`src/rtl/branch_pkg.sv`:
```
// Shared definitions for the branch predict unit: BHT counter states,
// prediction-mode encodings and the default datapath width.
package branch_pkg;

    localparam int DEFAULT_WIDTH = 16;

    // Prediction-mode encodings for PREDICT_MODE.
    localparam int MODE_STATIC = 0;  // always predict not-taken, no table
    localparam int MODE_LAST   = 1;  // 1-bit last-outcome
    localparam int MODE_SAT2   = 2;  // 2-bit saturating counter

    // 2-bit counter states; the MSB is the taken prediction.
    typedef enum logic [1:0] {
        SNT = 2'b00,  // strong not-taken
        WNT = 2'b01,  // weak not-taken
        WT  = 2'b10,  // weak taken
        ST  = 2'b11   // strong taken
    } ctr_state_e;

endpackage

```
`src/rtl/sat_counter2.sv`:
```
// One BHT entry: a 2-bit saturating counter, or a last-outcome bit held in
// the MSB when ONE_BIT is set, so both predictor modes share one storage shape.
module sat_counter2
    import branch_pkg::*;
#(
    parameter bit ONE_BIT = 1'b0
) (
    input  logic       clk,
    input  logic       rst_n,
    input  logic       en,
    input  logic       taken,
    output logic [1:0] state
);

    localparam ctr_state_e RESET_STATE = ONE_BIT ? SNT : WNT;

    ctr_state_e state_q;
    ctr_state_e state_d;

    // Next state: record the outcome (1-bit) or step and saturate (2-bit).
    // NOTE: combinational blocks assign every output a default first and use
    // blocking '=', so no path leaves a value held and no latch is inferred.
    always_comb begin
        state_d = state_q;
        if (en) begin
            if (ONE_BIT) begin
                state_d = taken ? WT : SNT;
            end else begin
                unique case (state_q)
                    SNT: state_d = taken ? WNT : SNT;
                    WNT: state_d = taken ? WT  : SNT;
                    WT:  state_d = taken ? ST  : WNT;
                    ST:  state_d = taken ? ST  : WT;
                    default: state_d = RESET_STATE;
                endcase
            end
        end
    end

    // State register with asynchronous reset to the mode's initial value.
    // NOTE: sequential state uses non-blocking '<=' so every flop samples
    // pre-edge values regardless of process ordering.
    always_ff @(posedge clk or negedge rst_n) begin
        if (!rst_n) begin
            state_q <= RESET_STATE;
        end else begin
            state_q <= state_d;
        end
    end

    assign state = state_q;

endmodule

```
`src/rtl/branch_predict_unit.sv`:
```
// EX-stage branch resolution with a PC-indexed branch history table feeding
// the IF-stage prediction, plus redirect/flush generation and saturating
// branch/miss statistics.
module branch_predict_unit
    import branch_pkg::*;
#(
    parameter int WIDTH        = DEFAULT_WIDTH,
    parameter int IDX_BITS     = 4,
    parameter int PREDICT_MODE = MODE_SAT2,
    parameter int CNT_WIDTH    = 16
) (
    input  logic                 Clk,
    input  logic                 Reset_n,
    input  logic [WIDTH-1:0]     IF_PC,
    output logic                 IF_PredictTaken,
    input  logic                 Stall,
    input  logic                 Branch,
    input  logic                 BEQ_BNE,
    input  logic                 Zero,
    input  logic                 JumpReg,
    input  logic                 BranchTaken,
    input  logic [WIDTH-1:0]     EX_PC,
    input  logic [WIDTH-1:0]     Imm,
    input  logic [WIDTH-1:0]     RegData,
    output logic                 ShouldBranch,
    output logic                 PredictionMiss,
    output logic                 Flush,
    output logic [WIDTH-1:0]     RedirectAddr,
    output logic [CNT_WIDTH-1:0] BranchCount,
    output logic [CNT_WIDTH-1:0] MissCount
);

    localparam int DEPTH = 2 ** IDX_BITS;

    logic             should_branch;
    logic             prediction_miss;
    logic             flush;
    logic [WIDTH-1:0] redirect_addr;
    logic [WIDTH-1:0] seq_pc;
    logic             bht_update;

    logic [CNT_WIDTH-1:0] branch_count_q, branch_count_d;
    logic [CNT_WIDTH-1:0] miss_count_q,   miss_count_d;

    // Resolution and redirect: zero-latency; JumpReg dominates Branch.
    always_comb begin
        should_branch   = (Branch & (Zero ^ BEQ_BNE)) | JumpReg;
        prediction_miss = Branch & ~JumpReg & (should_branch ^ BranchTaken);
        flush           = prediction_miss | JumpReg;
        seq_pc          = EX_PC + WIDTH'(1);
        if (JumpReg) begin
            redirect_addr = RegData;
        end else if (prediction_miss && should_branch) begin
            redirect_addr = seq_pc + Imm;
        end else begin
            redirect_addr = seq_pc;
        end
    end

    // A resolved conditional branch trains the table and the counters unless EX is held.
    assign bht_update = Branch & ~JumpReg & ~Stall;

    // Statistics: count resolved branches and misses, holding at all-ones.
    always_comb begin
        branch_count_d = branch_count_q;
        miss_count_d   = miss_count_q;
        if (bht_update) begin
            if (!(&branch_count_q)) begin
                branch_count_d = branch_count_q + CNT_WIDTH'(1);
            end
            if (prediction_miss && !(&miss_count_q)) begin
                miss_count_d = miss_count_q + CNT_WIDTH'(1);
            end
        end
    end

    // Statistics registers.
    always_ff @(posedge Clk or negedge Reset_n) begin
        if (!Reset_n) begin
            branch_count_q <= '0;
            miss_count_q   <= '0;
        end else begin
            branch_count_q <= branch_count_d;
            miss_count_q   <= miss_count_d;
        end
    end

    // Branch history table; mode 0 builds no storage at all.
    generate
        if (PREDICT_MODE == MODE_STATIC) begin : g_static
            logic [2*WIDTH+1:0] bht_inputs_unused;
            assign bht_inputs_unused = {IF_PC, EX_PC, bht_update, should_branch};
            assign IF_PredictTaken   = 1'b0;
        end else begin : g_bht
            logic [1:0]          entry_state [DEPTH];
            logic [IDX_BITS-1:0] wr_idx;
            logic [IDX_BITS-1:0] rd_idx;
            logic [WIDTH-IDX_BITS-1:0] if_pc_hi_unused;

            assign wr_idx          = EX_PC[IDX_BITS-1:0];
            assign rd_idx          = IF_PC[IDX_BITS-1:0];
            assign if_pc_hi_unused = IF_PC[WIDTH-1:IDX_BITS];

            // NOTE: the table is only 2**IDX_BITS flops deep, so each entry
            // takes the asynchronous reset like ordinary state; a RAM-backed
            // table could not be cleared this way.
            for (genvar i = 0; i < DEPTH; i++) begin : g_entry
                sat_counter2 #(
                    .ONE_BIT (PREDICT_MODE == MODE_LAST)
                ) u_ctr (
                    .clk   (Clk),
                    .rst_n (Reset_n),
                    .en    (bht_update && (wr_idx == IDX_BITS'(i))),
                    .taken (should_branch),
                    .state (entry_state[i])
                );
            end

            // IF read is a plain mux of the registered entries: no bypass of
            // a same-cycle EX write, and reset holds every MSB at 0.
            assign IF_PredictTaken = entry_state[rd_idx][1];
        end
    endgenerate

    assign ShouldBranch   = should_branch;
    assign PredictionMiss = prediction_miss;
    assign Flush          = flush;
    assign RedirectAddr   = redirect_addr;
    assign BranchCount    = branch_count_q;
    assign MissCount      = miss_count_q;

endmodule

```
`config.mk`:
```
export PLATFORM = ihp-sg13g2
export DESIGN_NAME = branch_predict_unit
export DESIGN_NICKNAME = d
export VERILOG_FILES = /design/src/rtl/branch_pkg.sv /design/src/rtl/sat_counter2.sv /design/src/rtl/branch_predict_unit.sv
export SDC_FILE = /design/constraint.sdc
export NUM_CORES = 1
export LEC_CHECK = 0
export ABC_CLOCK_PERIOD_IN_PS = 2000
export BUFFER_PORTS_ARGS = -buffer_cell sg13g2_buf_2
export CORE_ASPECT_RATIO = 0.7
export CORE_MARGIN = 22
export CORE_UTILIZATION = 50
export DETAILED_ROUTE_END_ITERATION = 7
export PLACE_DENSITY = 0.78
export SETUP_SLACK_MARGIN = 0.1
export SLEW_MARGIN = 10
export SYNTH_ARGS = -nofsm -noshare
export SYNTH_HDL_FRONTEND = slang
export SYNTH_SLANG_ARGS = --single-unit
```
`constraint.sdc`:
```
create_clock -name Clk -period 2 [get_ports Clk]
set_clock_uncertainty 0.1 [all_clocks]
set_input_delay 0.2 -clock Clk [delete_from_list [all_inputs] [get_ports Clk]]
set_output_delay 0.2 -clock Clk [all_outputs]
set_load 0.005 [all_outputs]
```
# --- Word-level counts from Yosys, hierarchy flattened ---
# Index checks and enable logic that the tools add are counted.
totals:
  out_inout_bits: 52
  ff_bits: 64
op_classes:
  addsub: 4
  n_eq_ne: 63
  n_reduce_logical: 40
  n_mux: 25
  bitwise: 12
  order_cmp: 1
op_table:
  columns: ["cell", "n"]
  rows:
  - ["$pmux 2 s4", 16]
  - ["$eq 2x2->1 const B", 32]
  - ["$add 16x1->16 const B", 3]
  - ["$eq 2x1->1 const B", 16]
  - ["$eq 4x4->1 const B", 8]
  - ["$logic_not 2->1", 16]
  - ["$mux 16", 2]
  - ["$reduce_and 16->1", 2]
  - ["$logic_and 1x1->1", 18]
  - ["$add 16x16->16", 1]
  - ["$eq 4x3->1 const B", 4]
  - ["$bmux 2 s4", 1]
  - ["$eq 4x2->1 const B", 2]
  - ["$mux 2", 4]
  - ["$ge 5x5->1 const B", 1]
  - ["$not 4->5", 1]
  - ["$and 1x1->1", 4]
  - ["$eq 4x1->1 const B", 1]
  - ["$logic_not 4->1", 1]
  - ["$reduce_and 2->1", 2]
  - ["$not 1->1", 3]
  - ["$mux 1", 2]
  - ["$or 1x1->1", 2]
  - ["$xor 1x1->1", 2]
  - ["$logic_not 1->1", 1]

# --- Longest topological paths before layout ---
logic_depth:
  word_depth: 8
  mapped_depth: 14
  mapped_depth_nobuf: 11

# --- Hierarchy ---
# From an unflattened synthesis, not the netlist that was laid out.
unflattened:
  cells_unflattened: 597
  hier_area_um2: 8554.7
by_module_without_submodules:
  columns: ["module", "seq_area_each_um2", "cells_per_inst", "area_per_inst_um2", "instances"]
  rows:
  - ["branch_predict_unit", 1567.6, 437, 5738.8, 1]
  - ["sat_counter2", 98.0, 10, 176.0, 16]

# --- Worst setup path before layout ---
# No wires, ideal clock.
synth_timing:
  path_kind: "input -> output"
  startpoint: "in EX_PC[3]"
  endpoint: "out RedirectAddr[15]"
  setup_slack_ps: -191
  t_required_ps: 1700
  n_path_buf: 2
  cell_stages: 13
  t_arrival_ps: 1891
  cell_sequence: "buf_16 -> nand4_1 -> buf_4 -> nor4_2 -> and4_2 -> xnor2_1 -> nand2b_1 -> nand4_1 -> o21ai_1 -> nand2_1 -> a221oi_1 -> mux4_1 -> a221oi_1"
synth_between:
  elab_chain_len: 4
synth_rtl:
  columns: ["item", "line", "source"]
  rows:
  - ["start, declared", "branch_predict_unit.sv:22", "input logic [WIDTH-1:0] EX_PC,"]
  - ["$add 16x1->16 *", "branch_predict_unit.sv:50", "seq_pc = EX_PC + WIDTH'(1);"]
  - ["$add 16x16->16", "branch_predict_unit.sv:54", "redirect_addr = seq_pc + Imm;"]
  - ["$mux 16 *", "branch_predict_unit.sv:53", "end else if (prediction_miss && should_branch) begin"]
  - ["$mux 16 *", "branch_predict_unit.sv:51", "if (JumpReg) begin"]
  - ["end, declared", "branch_predict_unit.sv:28", "output logic [WIDTH-1:0] RedirectAddr,"]
# Mark *: on every way between the ends. The rest lies on a longest branch, timed or not.

# --- Worst setup path in the final report ---
layout_timing:
  startpoint: "in EX_PC[0]"
  endpoint: "out RedirectAddr[14]"
# Same word-level chain as after synthesis.

==> flow_summary_export.csv <==
group,metric,value,unit
drt,drt_wl_total,21.02,mm
synthesis,yosysWarnings,1,
drt,vias_per_cell,6.221,
synthesis,avgSynthCellArea,14.78,µm²
placement,postPlaceCellArea,9856,µm²
global_route,antenna_found_initial,0,
global_route,gr-total-overflow,0,
setup_path,cp_data_required_time,1700,ps
placement,hpwl,16.31,mm
sta,worstMarginPinSlew,319.1,ps
synthesis,synth-seq-cells,64,
pwr,pwr-share-clk,0.395,
final_layout,multi_input_area,4950,µm²
die,nWellTaps,0,
sta,drv_fanout,1,
drt,metal2_length,11.60,mm
synthesis,synth_top_area_share,0.3742,
global_route,grt_max_degree,17,
sta,slew_headroom,0.8727,
synthesis,syn_area,8379,µm²
cts,htree_levels,4,
setup_path,crit_path_max_fanout,5,
pwr,total_leakage_power,412.3,nW
setup_path,rr_startpoint,"BranchCount[9]$_DFFE_PN0P_",
pwr,vdd_drop_max,4283,µV
global_route,grt_pass1_vias,4726,
synthesis,syn_inst,567,
synthesis,yosysUniqueCellTypes,37,
sta,fmax,402.4,MHz
final_layout,design_area,11130,µm²
global_route,track_usage,0.09011,
setup_path,rrSetupSlack,290,ps
drt,route.vias.total,4902,
run,max_cap_violations,0,
cts,cts_hold_buffers,0,
die,io_pins,124,
cts,cts.clk_slew.worst_paths,30,ps
sta,final.period_utilization,1.243,
global_route,grt_pass1_wl,31.99,mm
final_layout,n_antenna_cell,0,
die,core,16360,µm²
pwr,pwr-share-seq,0.462,
final_layout,syn2layout_area_growth,32.81,%
die,rows,28,
setup_path,worstReg2RegEnd,"BranchCount[12]$_DFFE_PN0P_",
final_layout,n_fill_cell,775,
setup_path,cp.arrival,2190,ps
outcome,status,"finished, violations left",
setup_path,critPathLaunch,"EX_PC[0]",
drt,dr_wl_metal3,8.779,mm
synthesis,yosysTopAreaCell,"dfrbpq_1",
setup_path,critPathKind,"in -> out",
pwr,share_comb_of_total_power,0.143,
drt,first_iter_violations,299,
drt,drtAntennaViolNets,0,
final_layout,nNetsFinal,862,
pwr,sw_frac_of_total,0.1987,
pwr,internal_power,0.003364,W
cts,insertion_delay,290,ps
pwr,powerDensity,377.3,nW/µm²
sta,fin_ws,-485.3,ps
drt,wl_metal4,647,µm
sta,hold_viol,0,
synthesis,ys_seq_area_frac,0.3742,
sta,setup_viol,11,
cts,cts-root-buf,"buf_8",
sta,grt_setup_unrepaired,"yes",
final_layout,seqCellArea,3135,µm²
drt,wl_per_cell,26.68,µm
drt,drc_errors,0,
sta,slew_violations,0,
placement,gp_congestion,0.5317,
sta,setup_tns,-3606,ps
placement,portBuffers,111,
outcome,violations,"max-fanout violations, negative setup slack",
drt,dr.pass1.iters,4,
min_path,hold_path_class,"in -> async",
die,die_w,198.7,µm
die,die_y,152.3,µm
synthesis,syn_nets,639,
cts,cts_buffers,17,
cts,cts_buffer_depth,2,
cts,cts_tree,"built",
die,die_area,30270,µm²
setup_path,start_kind,"input port",
cts,cts.sinks,64,
final_layout,drive_gt1_frac,0.2310,
sta,fin_crit,2485,ps
die,initial_utilization,0.5122,
pwr,p_sw,0.0008341,W
setup_path,worst_setup_path_end_kind,"primary output",
synthesis,synth_ff_type,"dfrbpq_1",
setup_path,reg2reg_depth,8,
synthesis,synth_area_leaders,"dfrbpq_1 (37%), xnor2_1 (8.7%), o21ai_1 (8.4%)",
setup_path,crit_end,"RedirectAddr[14]",
[critical path: stages]
cell and delay (ps):
buf_16 50, and4_1 210, buf_8 100, a21oi_2 80, o21ai_1 190, buf_1 130, a22oi_1 90, a21oi_2 110
and4_2 220, o21ai_1 80, buf_2 100, a221oi_1 170, xnor2_1 110, and4_1 100, nor4_2 140, buf_2 110
[metal layers]
layer | track usage | part of all wire
Metal5 | 0 | 0
Metal3 | 0.1350 | 0.42
Metal2 | 0.2361 | 0.55
Metal4 | 0.0005833 | 0.031
[final cells by class]
cell class / count / share of cell area
sequential: 64 / 0.2818
inverter: 16 / 0.007827
timing repair buffer: 237 / 0.1983
multi-input combinational: 454 / 0.4448
clock buffer: 17 / 0.06734
[stage by stage]
| stage | power [W] | worst slack, ps | hold WS [ps] | util | std cells |
|---|---|---|---|---|---|
| after floorplan | 0.002224 | -186.8 | 166.9 | - | 567 |
| after global placement | 0.002464 | -360.2 | 173.2 | 0.6025 | 746 |
| after detailed placement | 0.002492 | -482.2 | 175.9 | 0.6025 | 746 |
| after CTS | 0.004185 | -411.3 | 49.52 | 0.6649 | 774 |
| after global routing | 0.004324 | -623.6 | 53.37 | 0.6802 | 788 |
| final | 0.004199 | -485.3 | 55.16 | 0.6802 | 788 |
[cell usage after synthesis, drive strengths merged, types with 13 or more instances]
| master | n |
|---|---|
| o21ai | 78 |
| nand2b | 14 |
| a21oi | 63 |
| nor3 | 14 |
| xnor2 | 50 |
| nor2 | 39 |
| nor2b | 13 |
| nand2 | 59 |
| buf | 33 |
| xor2 | 16 |
| dfrbpq | 64 |
| mux2 | 18 |
| inv | 16 |
| nand3 | 25 |
[logic make-up after synthesis]
logic type / after synthesis / share of synthesized area
simple gates: 212 / 0.2269
flops: 64 / 0.3742
mux: 24 / 0.06626
compound gates: 152 / 0.1708
xor+xnor: 66 / 0.1143
buf+inv: 49 / 0.04742
[power by group through the flow]
stage	registers (W)	clock network, W	logic (W)
floorplan	0.00194	0	0.000287
global placement	0.00194	0	0.000520
detailed placement	0.00195	0	0.000539
CTS	0.00194	0.00167	0.000572
global route	0.00195	0.00172	0.000650
finish	0.00194	0.00166	0.000601
[registers in the layout, summed over array words and instances (netlist names)]
register	cells
g_bht.g_entry.u_ctr.state	32
MissCount	16
BranchCount	16
[placed cells by master, fill, tap and decap left out, types with 18 or more instances in the layout]
master / n
xnor2_1: 50
buf_1: 103
o21ai_1: 78
nor2_1: 36
mux2_1: 18
buf_2: 122
dfrbpq_1: 64
a21oi_1: 52
nand3_1: 25
nand2_1: 56
buf_16: 20
[how the worst min path moves through the flow]
stage / to / slack (ps) / depth (start not counted)
final: BranchCount[13]$_DFFE_PN0P_ / 60 / 1
after global routing: BranchCount[13]$_DFFE_PN0P_ / 50 / 1
after CTS: BranchCount[13]$_DFFE_PN0P_ / 50 / 1
after detailed placement: g_bht.g_entry[6].u_ctr.state[1]$_DFFE_PN0P_ / 180 / 1
after global placement: g_bht.g_entry[0].u_ctr.state[1]$_DFFE_PN0P_ / 170 / 1
after floorplan: g_bht.g_entry[11].u_ctr.state[1]$_DFFE_PN0P_ / 170 / 1
[timing repair]
| action | 4_1_cts | 5_1_grt |
|---|---|---|
| setup endpoints to repair | 11 | 17 |
| pin swaps | 26 | 48 |
| gates resized for setup | 19 | 23 |
| setup buffers | 11 | 14 |
Note: power is estimated with default switching activity, not from simulation.
